`config.mk`:
```
export PLATFORM = ihp-sg13g2
export DESIGN_NAME = pipe_add_sub
export DESIGN_NICKNAME = d
export VERILOG_FILES = /design/src/rtl/pipe_add_sub.sv
export SDC_FILE = /design/constraint.sdc
export NUM_CORES = 1
export LEC_CHECK = 0
export ABC_AREA = 0
export BUFFER_PORTS_ARGS = -buffer_cell sg13g2_buf_2
export CORE_MARGIN = 30
export CORE_UTILIZATION = 50
export DETAILED_ROUTE_END_ITERATION = 8
export PLACE_DENSITY = 0.72
export SYNTH_ARGS = -nofsm -noshare
export SYNTH_HDL_FRONTEND = slang
export SYNTH_SLANG_ARGS = --single-unit
export TNS_END_PERCENT = 30
```
`constraint.sdc`:
```
create_clock -name clk -period 1.86 [get_ports clk]
set_clock_uncertainty 0.05 [all_clocks]
set_input_delay 0.186 -clock clk [delete_from_list [all_inputs] [get_ports clk]]
set_output_delay 0.186 -clock clk [all_outputs]
set_load 0.01 [all_outputs]
```
`src/rtl/pipe_add_sub.sv`:
```
// Pipelined adder/subtractor. The carry chain is cut into STAGES registered
// segments of CHUNK bits each. A single global advance moves every stage at
// once, so a stall at the output freezes the whole pipeline and bubbles are
// never squeezed out. Subtraction is performed as a + ~b + 1: the operand is
// inverted once at entry and the stage-0 carry-in is the sub bit.
module pipe_add_sub #(
  parameter int ADDER_SIZE = 32,
  parameter int STAGES     = 4
) (
  input  logic                  clk,
  input  logic                  nReset,
  input  logic                  inValid,
  output logic                  inReady,
  input  logic [ADDER_SIZE-1:0] dIn0,
  input  logic [ADDER_SIZE-1:0] dIn1,
  input  logic                  sub,
  output logic                  outValid,
  input  logic                  outReady,
  output logic [ADDER_SIZE-1:0] dOut,
  output logic                  carry,
  output logic                  overflow,
  output logic                  zero,
  output logic                  negative
);

  localparam int CHUNK = ADDER_SIZE / STAGES;
  localparam int LAST  = STAGES - 1;
  localparam int MSB   = ADDER_SIZE - 1;

  // Per-stage registers: operands (b already inverted for sub), partial
  // result, carry out and valid.
  logic [ADDER_SIZE-1:0] a_q   [STAGES];
  logic [ADDER_SIZE-1:0] a_d   [STAGES];
  logic [ADDER_SIZE-1:0] b_q   [STAGES];
  logic [ADDER_SIZE-1:0] b_d   [STAGES];
  logic [ADDER_SIZE-1:0] res_q [STAGES];
  logic [ADDER_SIZE-1:0] res_d [STAGES];
  logic                  cy_q  [STAGES];
  logic                  cy_d  [STAGES];
  logic                  vld_q [STAGES];
  logic                  vld_d [STAGES];
  logic                  cmsb_q;
  logic                  cmsb_d;

  // Values feeding each stage: ports for stage 0, previous stage otherwise.
  logic [ADDER_SIZE-1:0] src_a   [STAGES];
  logic [ADDER_SIZE-1:0] src_b   [STAGES];
  logic [ADDER_SIZE-1:0] src_res [STAGES];
  logic                  src_c   [STAGES];
  logic                  src_v   [STAGES];

  logic advance;

  // Whole pipeline moves whenever the output slot is empty or being drained.
  always_comb begin
    advance = !vld_q[LAST] || outReady;
  end

  for (genvar k = 0; k < STAGES; k++) begin : g_stage
    logic [CHUNK:0]        sum;
    logic [ADDER_SIZE-1:0] res_new;
    logic [ADDER_SIZE-1:0] a_nxt;
    logic [ADDER_SIZE-1:0] b_nxt;
    logic [ADDER_SIZE-1:0] res_nxt;
    logic                  cy_nxt;
    logic                  vld_nxt;

    if (k == 0) begin : g_head
      assign src_a[k]   = dIn0;
      assign src_b[k]   = sub ? ~dIn1 : dIn1;
      assign src_res[k] = '0;
      assign src_c[k]   = sub;
      assign src_v[k]   = inValid;
    end else begin : g_body
      assign src_a[k]   = a_q[k-1];
      assign src_b[k]   = b_q[k-1];
      assign src_res[k] = res_q[k-1];
      assign src_c[k]   = cy_q[k-1];
      assign src_v[k]   = vld_q[k-1];
    end

    // Add this stage's chunk and compute the stage's next register values.
    always_comb begin
      sum = {1'b0, src_a[k][k*CHUNK +: CHUNK]}
          + {1'b0, src_b[k][k*CHUNK +: CHUNK]}
          + {{CHUNK{1'b0}}, src_c[k]};
      res_new = src_res[k];
      res_new[k*CHUNK +: CHUNK] = sum[CHUNK-1:0];
      a_nxt   = advance ? src_a[k] : a_q[k];
      b_nxt   = advance ? src_b[k] : b_q[k];
      res_nxt = advance ? res_new  : res_q[k];
      cy_nxt  = advance ? sum[CHUNK] : cy_q[k];
      vld_nxt = advance ? src_v[k] : vld_q[k];
    end

    assign a_d[k]   = a_nxt;
    assign b_d[k]   = b_nxt;
    assign res_d[k] = res_nxt;
    assign cy_d[k]  = cy_nxt;
    assign vld_d[k] = vld_nxt;

    // The MSB sum bit is a ^ b ^ cin, so the carry into the MSB is recovered
    // from the sum bit without a separate adder.
    if (k == LAST) begin : g_tail
      assign cmsb_d = advance ? (src_a[k][MSB] ^ src_b[k][MSB] ^ sum[CHUNK-1])
                              : cmsb_q;
    end
  end

  // The last stage's operand copies have no consumer.
  logic unused_tail;
  assign unused_tail = ^{a_q[LAST], b_q[LAST]};

  // Pipeline registers; reset clears data and valid so nothing in flight survives.
  always_ff @(posedge clk or negedge nReset) begin
    if (!nReset) begin
      for (int k = 0; k < STAGES; k++) begin
        a_q[k]   <= '0;
        b_q[k]   <= '0;
        res_q[k] <= '0;
        cy_q[k]  <= 1'b0;
        vld_q[k] <= 1'b0;
      end
      cmsb_q <= 1'b0;
    end else begin
      for (int k = 0; k < STAGES; k++) begin
        a_q[k]   <= a_d[k];
        b_q[k]   <= b_d[k];
        res_q[k] <= res_d[k];
        cy_q[k]  <= cy_d[k];
        vld_q[k] <= vld_d[k];
      end
      cmsb_q <= cmsb_d;
    end
  end

  // Outputs and flags straight from the final-stage registers.
  always_comb begin
    inReady  = advance;
    outValid = vld_q[LAST];
    dOut     = res_q[LAST];
    carry    = cy_q[LAST];
    overflow = cy_q[LAST] ^ cmsb_q;
    zero     = (res_q[LAST] == '0);
    negative = res_q[LAST][MSB];
  end

endmodule
```
# Word level (Yosys, flattened, before mapping)

Index checks and enable logic that the tools add are counted.
W data, S select, Z words.

Bits in registers: 281
Latch bits: 0
RAM bits: 0
Memory bits (read-only): 0
Input bits: 69
Output and inout port bits: 38
Logic and storage cells: 35
Memories: 0

Add/subtract/negate cells: 8
Multipliers: 0
Div/mod/pow operators: 0
Magnitude comparators: 0
Equal/unequal tests: 0
Shifts and indexed selects: 0
Multiplexer cells: 1
Bitwise gates (word level): 4
Reductions and logical operators: 3

Operator list:

| kind               | count |
|---|---|
| $add A8 B8 Y9      | 4 |
| $add A9 B1 Y9      | 4 |
| $logic_not A32 Y1  | 1 |
| $mux W32           | 1 |
| $not A32 Y32       | 1 |
| $xor A1 B1 Y1      | 3 |
| $logic_not A1 Y1   | 1 |
| $logic_or A1 B1 Y1 | 1 |

# Longest topological paths before layout

Gate-level depths: netlist of the first run.

Word-level depth: 4
Mapped depth: 9
Gate-level depth less buffers: 8

# Worst setup path after synthesis of the first run

No wires, ideal clock.

Path kind: input port to flip-flop
Start: input dIn1[0]
End: register res_q (netlist bit g_stage[1].res_new[7])
Library setup time: 0.122 ns
Arrival time: 1.238 ns
Data required time: 1.688 ns
Path slack: 0.451 ns
Stages: 9
Path buffers: 1
Path through: buf_16 > nand2_2 > a21o_2 > a221oi_1 > o21ai_1 > a21oi_2 > a221oi_1 > xnor2_1 > mux2_1

Word-level cells in the longest chain between the ends: 4

Ends and longest elaborated chain:

| what                            | RTL line | text |
|---|---|---|
| from (decl)                     | 15       | `input logic [ADDER_SIZE-1:0] dIn1,` |
| $not A32 Y32                    | 70       | `assign src_b[k] = sub ? ~dIn1 : dIn1;` |
| $mux W32 (*)                    | 70       |  |
| $add A8 B8 Y9 (*)               | 85       | `+ {1'b0, src_b[k][k*CHUNK +: CHUNK]}` |
| $add A9 B1 Y9 (*)               | 86       | `+ {{CHUNK{1'b0}}, src_c[k]};` |
| to (signal, indexed assignment) | 129      | `res_q[k] <= res_d[k];` |
| to (decl)                       | 36       | `logic [ADDER_SIZE-1:0] res_q [STAGES];` |

Every way passes the cells marked *; elsewhere a longest branch is shown, timed or not.
A chain may end at the register's enable or synchronous reset.

# Worst setup path after layout of the first run

Start: register vld_q (netlist bit outValid)
End: output inReady

Word-level cells in the longest chain between the ends: 2

Ends and longest elaborated chain:

| what                              | RTL line | text |
|---|---|---|
| from (decl)                       | 40       | `logic vld_q [STAGES];` |
| from (signal, indexed assignment) | 131      | `vld_q[k] <= vld_d[k];` |
| $logic_not A1 Y1                  | 56       | `advance = !vld_q[LAST] \|\| outReady;` |
| $logic_or A1 B1 Y1                | 56       |  |
| to (decl)                         | 13       | `output logic inReady,` |

Every way passes these cells.

==> results of run 1 <==
worst min-delay path by stage:
stage	from	end	slack, ns	cells after the start
2_1_floorplan	b_q[120]$_DFFE_PN0P_	b_q[120]$_DFFE_PN0P_	0.21	2
3_3_place_gp	b_q[123]$_DFFE_PN0P_	b_q[123]$_DFFE_PN0P_	0.22	2
3_5_place_dp	b_q[122]$_DFFE_PN0P_	b_q[122]$_DFFE_PN0P_	0.23	2
4_1_cts	dIn0[0]	g_stage[1].res_new[0]$_DFFE_PN0P_	0.06	4
5_1_grt	dIn0[7]	cy_q[3]$_DFFE_PN0P_	0.02	4
6_report	dIn1[0]	g_stage[1].res_new[1]$_DFFE_PN0P_	0.07	4
cell usage after synthesis:
cell type  instances
a21o_1            10
a21o_2             2
a21oi_1           42
a21oi_2            1
a221oi_1           8
a22oi_1            8
and2_1             6
and3_1             2
and4_1             2
buf_1             45
buf_16             2
buf_2              2
buf_4              1
buf_8              2
dfrbpq_1         185
inv_1             26
inv_2              1
mux2_1           120
nand2_1           73
nand2_2            2
nand2b_1          10
nand2b_2           1
nand3_1           11
nand3b_1           2
nand4_1            3
nor2_1            27
nor2b_1            3
nor2b_2            1
nor3_1            11
nor4_1            11
nor4_2             1
o21ai_1           81
or2_1              3
or3_1              1
or3_2              1
or4_1              2
xnor2_1           60
xor2_1            26
cell usage in the layout (no fill, tap or decap), types with 3 or more instances in the layout:
cell type / netlist / layout
nor4_1: 11 / 11
nand4_1: 3 / 3
a221oi_1: 8 / 8
dlygate4sd3_1: 0 / 50
mux2_1: 120 / 120
nor2b_1: 3 / 3
nand3_1: 11 / 11
dfrbpq_1: 185 / 185
nand2_1: 73 / 73
a22oi_1: 8 / 8
or2_1: 3 / 3
xnor2_1: 60 / 60
nor3_1: 11 / 11
buf_8: 2 / 36
buf_1: 45 / 79
and2_1: 6 / 6
nand2b_1: 10 / 10
nor2_1: 27 / 27
a21oi_1: 42 / 42
buf_2: 2 / 112
buf_16: 2 / 16
xor2_1: 26 / 26
o21ai_1: 81 / 81
a21o_1: 10 / 10
inv_1: 26 / 32
worst max-delay path: cells and delay by family (launching register included):
kind,cells,cell delay [ns]
buffers and inverters,4,0.58
and+or+nand+nor,1,0.24
DFF,1,0.18
flip-flops by register name (all words and copies together) (netlist names):
| register | flops |
|---|---|
| dOut | 32 |
| carry | 1 |
| outValid | 1 |
| g_stage.res_new | 48 |
| cy_q | 3 |
| cmsb_q | 1 |
| a_q | 48 |
| src_v | 3 |
| b_q | 48 |
layer usage:
| metal | wire (um) | up-vias | part of all wire, % | global-route usage [%] |
|---|---|---|---|---|
| Metal3 | 11570 | 49 | 43 | 10.11 |
| Metal4 | 317 | 0 | 1.2 | 0.03761 |
| Metal1 | - | 3390 | - | - |
| Metal2 | 15220 | 2679 | 56 | 15.85 |
| Metal5 | 0 | - | 0 | 0 |
per-stage QoR:
| stage | setup WS [ns] | hold slack [ns] |
|---|---|---|
| after CTS | 0.1367 | 0.06360 |
| after global placement | 0.1812 | 0.2225 |
| after detailed placement | 0.1655 | 0.2256 |
| after global routing | 0.05987 | 0.02314 |
| final | 0.2526 | 0.06958 |
| after floorplan | 0.4505 | 0.2121 |
final cells by class:
type,instances,area (um^2)
Fill cell,1502,12160
Sequential cell,185,9063
Multi-Input combinational cell,531,6399
Timing Repair Buffer,245,2491
Clock buffer,49,1504
Inverter,27,150.6
Clock inverter,7,38.10
where the power goes:
group | internal [uW] | switching [uW]
sequential | 7780 | 829
combinational | 2120 | 1780
clock | 2560 | 1210
total | 12500 | 3820
logic make-up after synthesis:
logic type      after synthesis  share of synthesized area [%]
flops                       185                          56.26
mux                         120                          13.52
xor+xnor                     86                          7.750
compound gates              152                          9.246
buf+inv                      79                          4.010
simple gates                173                          9.214
repair_timing:
item,4_1_cts,5_1_grt
endpoints found under the hold margin,51,0
hold buffers,50,0
setup endpoints to repair,0,1
resized for setup,0,1
==> results.json, run 1 <==
{
  "finalCritPeriodShare_pct": 86.42,
  "synth.avg_cell_area_um2": 20.26,
  "wirelength_mm": 27.11,
  "ctsHtreeMaxLevel": 5,
  "rows": 47,
  "critPathLaunch": "outValid$_DFFE_PN0P_",
  "syn_nets": 864,
  "setup-violations-final": 0,
  "p_leak_uw": 0.9275,
  "cp_cell_sequence": "nor2b_1 > inv_2 > buf_8 > buf_1 > buf_2",
  "critical_path.endpoint": "inReady",
  "cts.sinks": 185,
  "crit_fanout": 8,
  "coreArea_um2": 31810,
  "tritoncts": "built",
  "grt_overflow": 0,
  "fin_crit_ns": 1.607,
  "maxSlewHeadroom_pct": 85.16,
  "worst_slew_pin_slew_ns": 0.3721,
  "startpoint_type": "register",
  "pwr_density_cell_nw_per_um2": 828.4,
  "rr_endpoint": "carry$_DFFE_PN0P_",
  "drv_fanout": 1,
  "die-area_um2": 57360,
  "fin_nets": 1108,
  "clk_latency_ns": 0.38,
  "violations": "max-fanout violations",
  "drv_slew": 0,
  "viasPerCell": 5.860,
  "drt_iter0_drc": 268,
  "cap_violations": 0,
  "dieWidth_um": 239.5,
  "taps": 0,
  "power_uw": 16270,
  "grt_usage_pct": 6.350,
  "fin_util_pct": 61.76,
  "grt_max_degree": 17,
  "final_layout_size_suffix_gt1_share_pct": 16.86,
  "place_congestion": 0.5129,
  "cts_buffer_depth": 3,
  "initial_core_util_pct": 50.64,
  "critPathMaxStageDelay_ns": 0.24,
  "dpl_cell_area_um2": 17290,
  "status": "finished with violations",
  "end_kind": "output port",
  "grt_pass1_wl_mm": 42.74,
  "synth_top_cells_by_area": "dfrbpq_1 56%, mux2_1 14%, xnor2_1 5.4%",
  "yosysSeqAreaShare_pct": 56.26,
  "r2r_cells": 8,
  "crit_required_ns": 1.62,
  "drc": 0,
  "die_h_um": 239.5,
  "grt_pass1_vias": 6459,
  "hold_viol_final": 0,
  "syn2layout_area_growth_pct": 21.96,
  "antenna_left": 0,
  "synth_top_area_cell": "dfrbpq_1",
  "wire_per_inst_um": 25.96,
  "instances_no_fill": 1044,
  "dp.cells": 938,
  "ys_ff_latch": 185,
  "place_hpwl_mm": 20.52,
  "rrSetupSlack_ns": 0.34,
  "min_path_type": "in -> reg",
  "port_buffers": 106,
  "cts_buffers": 49,
  "synth_top_area_share_pct": 56.26,
  "setup_tns_ns": 0,
  "cts_setup_buffers": 0,
  "firstDrtPassIters": 4,
  "clk_pin_slew_worst_paths_ns": 0.03,
  "rsz0062_at_grt": "no",
  "cts_root_buffer": "buf_8",
  "clock.fmax_mhz": 622.1,
  "arrival_ns": 1.37,
  "synth_cells": 795,
  "finalInstanceArea_um2": 19650,
  "io_pins": 107,
  "antenna_cells": 0,
  "timing.rr.start": "cy_q[1]$_DFFE_PN0P_",
  "yosys_warnings": 1,
  "vias": 6118,
  "antenna_found_initial": 0,
  "syn-cell-area_um2": 16110,
  "crit_type": "reg -> out",
  "max-vdd-ir-drop_mv": 9.964,
  "synth.distinct_cells": 38,
  "cpMaxStageDelayCell": "nor2b_1"
}
Note: power is estimated with default switching activity, not from simulation.
==> run 2: changes to the inputs <==
- CORE_ASPECT_RATIO: unset -> 1.75
- CTS_BUF_LIST: unset -> sg13g2_buf_4
==> results.json, run 2 (synthesized netlist as in run 1, its figures left out) <==
{
  "crit_fanout": 8,
  "final_layout_size_suffix_gt1_share_pct": 17.00,
  "setup-violations-final": 0,
  "p_switching_uw": 3502,
  "dieWidth_um": 195.7,
  "p_leak_uw": 0.9346,
  "ctsResizeCount": 0,
  "coreArea_um2": 31720,
  "hold_viol_final": 0,
  "antenna_left": 0,
  "route.metal3.wl_mm": 11.67,
  "min_path_type": "in -> reg",
  "grt_usage_pct": 6.358,
  "grt_overflow": 0,
  "syn2layout_area_growth_pct": 16.68,
  "viasPerCell": 5.998,
  "fin_nets": 1105,
  "clockPowerShare_pct": 13.2,
  "taps": 0,
  "violations": "max-fanout violations",
  "clock.fmax_mhz": 601.4,
  "antenna_found_initial": 0,
  "rows": 62,
  "cts.sinks": 185,
  "clk_pin_slew_worst_paths_ns": 0.04,
  "end_kind": "register",
  "tritoncts": "built",
  "grt_pass1_wl_mm": 43.06,
  "drv_fanout": 1,
  "pwr_density_cell_nw_per_um2": 762.8,
  "cpMaxStageDelayCell": "dlygate4sd3_1",
  "io_pins": 107,
  "die-area_um2": 58200,
  "cts_buffer_depth": 3,
  "cap_violations": 0,
  "fin_crit_ns": 1.663,
  "critPathMaxStageDelay_ns": 0.35,
  "final_common_cell": "dfrbpq_1",
  "clk_latency_ns": 0.39,
  "grt_pass1_vias": 6504,
  "firstDrtPassIters": 4,
  "instances_no_fill": 1041,
  "setup_tns_ns": 0,
  "grt_max_degree": 17,
  "finalCritPeriodShare_pct": 89.40,
  "crit_required_ns": 2.09,
  "rsz0062_at_grt": "no",
  "p_comb_share_pct": 26.9,
  "die_h_um": 297.4,
  "cp_common_cell": "a221oi_1",
  "power_switching_share_pct": 24.43,
  "dpl_worst_slack_ns": 0.1835,
  "maxSlewHeadroom_pct": 84.95,
  "port_buffers": 106,
  "max-vdd-ir-drop_mv": 15.18,
  "metal4WireLength_um": 375,
  "cp_cell_sequence": "dlygate4sd3_1 > buf_2 > nor3_1 > a21o_2 > a221oi_1 > o21ai_1 > a21oi_2 > a221oi_1 > xnor2_1 > mux2_1",
  "metal2_length_mm": 15.72,
  "crit_type": "in -> reg",
  "arrival_ns": 1.89,
  "cts_buffers": 49,
  "ctsHtreeMaxLevel": 5,
  "layout_setup_ws_ns": 0.1972,
  "status": "finished with violations",
  "place_congestion": 0.5327,
  "drt_iter0_drc": 267,
  "place_hpwl_mm": 21.61,
  "wire_per_inst_um": 26.67,
  "drv_slew": 0,
  "worst_slew_pin_slew_ns": 0.3775,
  "cts_root_buffer": "buf_4",
  "wirelength_mm": 27.76,
  "dp.cells": 935,
  "cellInternalPower_uw": 10830,
  "startpoint_type": "input port",
  "vias": 6244,
  "power_uw": 14340,
  "antenna_cells": 0,
  "most-common-layout-cells": "185 x dfrbpq_1, 120 x mux2_1, 116 x buf_2, 81 x o21ai_1, 74 x buf_1",
  "drc": 0,
  "seqPwrFrac_pct": 59.9,
  "initial_core_util_pct": 50.78
}
==> run 2: cell count changes in the layout (fill, tap and decap cells not counted), sizes merged <==
| cell | previous run | this run |
|---|---|---|
| buf | 244 | 241 |
==> run 2: power by group through the flow <==
stage	Clock [uW]	Sequential (uW)	Combinational, uW
2_1_floorplan	0	8420	2820
3_3_place_gp	0	8630	3760
3_5_place_dp	0	8680	3830
4_1_cts	1920	8620	3910
5_1_grt	2080	8750	4270
6_report	1900	8590	3850
==> run 2: worst paths after layout <==
kind                            cells past startpoint                                  to                          startpoint  slack [ns]
worst max-delay path                               10   g_stage[1].res_new[7]$_DFFE_PN0P_                                 sub        0.20
worst min-delay path                                4                 cy_q[3]$_DFFE_PN0P_                             dIn0[7]        0.06
worst max register to register                      8                   carry$_DFFE_PN0P_                 b_q[56]$_DFFE_PN0P_        0.24
worst min register to register                      2  g_stage[2].res_new[14]$_DFFE_PN0P_  g_stage[2].res_new[14]$_DFFE_PN0P_        0.24
max in group asynchronous                           4                dOut[21]$_DFFE_PN0P_                              nReset        1.14
min in group asynchronous                           2                 b_q[86]$_DFFE_PN0P_                              nReset        0.10
==> run 2: critical path: cells and delay by family <==
kind	cells	cell delay [ns]
multiplexers	1	0.12
XOR/XNOR	1	0.14
AND/OR/NAND/NOR	1	0.07
AO/OA/AOI/OAI	5	0.91
buffers and inverters	2	0.48
==> run 2: final cells by class <==
class                           count  area [um^2]
Clock buffer                       49        711.2
Clock inverter                      7        38.10
Fill cell                        1602        12930
Inverter                           27        148.8
Multi-Input combinational cell    531         6399
Sequential cell                   185         9063
Timing Repair Buffer              242         2435
==> run 2: per-layer routing <==
metal / global-route usage [%] / vias up / part of all wire [%]
Metal5: 0 / - / 0
Metal4: 0 / 0 / 1.4
Metal3: 9.334 / 64 / 42
Metal2: 16.93 / 2794 / 57
Metal1: - / 3386 / -
==> run 2: stage by stage <==
step,instance area (um^2),utilization (%),hold WS (ns)
2_1_floorplan,16110,-,0.2121
3_3_place_gp,17230,54.31,0.2207
3_5_place_dp,17230,54.31,0.2263
4_1_cts,18780,59.20,0.01347
5_1_grt,18800,59.25,0.01558
6_report,18800,59.25,0.05697
==> run 2: repair_timing <==
action	4_1_cts	5_1_grt
hold endpoints to repair	49	1
setup buffers	0	0
hold buffers	49	1
==> run 3: changes to the inputs <==
- clock period: 1.86 -> 1.7 ns (I/O delays scaled with it)
==> results.json, run 3 (synthesized netlist as in run 1, its figures left out) <==
{
  "drv_slew": 0,
  "grt_pass1_wl_mm": 43.24,
  "clk_latency_ns": 0.39,
  "wirelength_mm": 27.90,
  "p_comb_share_pct": 27.1,
  "grt_pass1_vias": 6552,
  "end_kind": "register",
  "crit_required_ns": 1.92,
  "rrSetupSlack_ns": 0.16,
  "ctsHtreeMaxLevel": 5,
  "die-area_um2": 58200,
  "r2r_cells": 8,
  "grt_max_degree": 17,
  "grt_usage_pct": 6.406,
  "clockPowerShare_pct": 13.1,
  "cts.sinks": 185,
  "instances_no_fill": 1049,
  "metal4WireLength_um": 373,
  "place_congestion": 0.5396,
  "port_buffers": 106,
  "pwr_density_cell_nw_per_um2": 831.7,
  "layout_setup_ws_ns": 0.1316,
  "most-common-layout-cells": "185 x dfrbpq_1, 120 x mux2_1, 117 x buf_2, 81 x o21ai_1, 75 x buf_1",
  "hold_viol_final": 0,
  "critPathMaxStageDelay_ns": 0.34,
  "dpl_worst_slack_ns": 0.1388,
  "critPathLaunch": "sub",
  "max-vdd-ir-drop_mv": 9.617,
  "crit_type": "in -> reg",
  "place_hpwl_mm": 21.72,
  "clk_pin_slew_worst_paths_ns": 0.04,
  "io_pins": 107,
  "cts_root_buffer": "buf_4",
  "viasPerCell": 5.963,
  "dieWidth_um": 195.7,
  "p_switching_uw": 3856,
  "dpl_cell_area_um2": 17340,
  "antenna_cells": 0,
  "drv_fanout": 1,
  "rr_endpoint": "g_stage[2].res_new[15]$_DFFE_PN0P_",
  "hold_depth": 4,
  "fin_crit_ns": 1.568,
  "maxSlewHeadroom_pct": 86.62,
  "drc": 0,
  "initial_core_util_pct": 50.78,
  "setup-violations-final": 0,
  "taps": 0,
  "cts_buffers": 49,
  "firstDrtPassIters": 4,
  "syn2layout_area_growth_pct": 17.45,
  "crit_fanout": 8,
  "tritoncts": "built",
  "coreArea_um2": 31720,
  "cellInternalPower_uw": 11880,
  "die_h_um": 297.4,
  "worst-path-buf-inv": 3,
  "rows": 62,
  "vias": 6255,
  "final_common_cell": "dfrbpq_1",
  "min_path_type": "in -> reg",
  "seqPwrFrac_pct": 59.7,
  "fin_nets": 1113,
  "rsz0062_at_grt": "no",
  "cp_cell_sequence": "dlygate4sd3_1 > buf_2 > buf_2 > nand3b_1 > a21oi_1 > a221oi_1 > o21ai_1 > a21oi_2 > a221oi_1 > xnor2_1 > mux2_1",
  "metal2_length_mm": 15.67,
  "cap_violations": 0,
  "wire_per_inst_um": 26.59,
  "timing.rr.start": "cy_q[3]$_DFFE_PN0P_",
  "antenna_found_initial": 0,
  "arrival_ns": 1.79,
  "violations": "max-fanout violations",
  "clock.fmax_mhz": 637.6,
  "worst_slew_pin_slew_ns": 0.3356,
  "route.metal3.wl_mm": 11.85,
  "crit_family": "compound AO/OA/AOI/OAI gates",
  "cp.depth": 11,
  "power_switching_share_pct": 24.50,
  "drt_iter0_drc": 309,
  "critical_path.endpoint": "g_stage[1].res_new[7]$_DFFE_PN0P_",
  "final_layout_size_suffix_gt1_share_pct": 17.45,
  "status": "finished with violations",
  "p_leak_uw": 0.9302,
  "fin_util_pct": 59.64,
  "antenna_left": 0,
  "ctsResizeCount": 0,
  "setup_tns_ns": 0,
  "cpMaxStageDelayCell": "dlygate4sd3_1",
  "finalCritPeriodShare_pct": 92.26,
  "startpoint_type": "input port",
  "cts_buffer_depth": 3,
  "grt_overflow": 0,
  "dp.cells": 942,
  "finalInstanceArea_um2": 18920
}
-- run 3: changes by cell type in the layout (fill, tap and decap cells not counted) --
cell and delta:
dlygate4sd3_1 +1, buf_4 +3, buf_2 +1, buf_1 +1
buf_8 +2
-- run 3: worst min-delay path by stage --
stage	from	end
finish	dIn0[7]	cy_q[3]$_DFFE_PN0P_
global route	dIn0[7]	cy_q[3]$_DFFE_PN0P_
CTS	sub	b_q[105]$_DFFE_PN0P_
detailed placement	b_q[115]$_DFFE_PN0P_	b_q[115]$_DFFE_PN0P_
global placement	b_q[113]$_DFFE_PN0P_	b_q[113]$_DFFE_PN0P_
floorplan	b_q[120]$_DFFE_PN0P_	b_q[120]$_DFFE_PN0P_
-- run 3: area by class of cell --
class                           count  area (um^2)
Clock buffer                       49        711.2
Clock inverter                      7        38.10
Timing Repair Buffer              250         2558
Sequential cell                   185         9063
Multi-Input combinational cell    531         6399
Fill cell                        1603        12800
Inverter                           27        148.8
-- run 3: power groups by stage --
stage	logic (uW)	clock network (uW)	registers (uW)
finish	4270	2070	9400
global route	4730	2290	9590
CTS	4300	2110	9430
detailed placement	4200	0	9510
global placement	4120	0	9450
floorplan	3080	0	9210
-- run 3: tightest hold or removal path, cell delays in order --
cell	delay (ns)
buf_2	0.06
inv_1	0.04
a21oi_1	0.06
a21o_1	0.12
-- run 3: per-layer routing --
metal,vias up,share of wire (%),global-route usage (%)
Metal1,3392,-,-
Metal2,2800,56,16.70
Metal3,63,42,9.681
Metal4,0,1.3,0
Metal5,-,0,0
-- run 3: metrics by stage --
stage	total power, uW	hold WS (ns)
6_report	15730	0.06020
4_1_cts	15840	0.003606
3_3_place_gp	13580	0.2214
2_1_floorplan	12290	0.2121
5_1_grt	16610	0.02494
3_5_place_dp	13710	0.2256
-- run 3: timing repair --
item | in CTS | in global routing
endpoints found under the setup margin | 0 | 0
hold buffers | 49 | 2
endpoints found under the hold margin | 49 | 4
setup buffers | 0 | 0
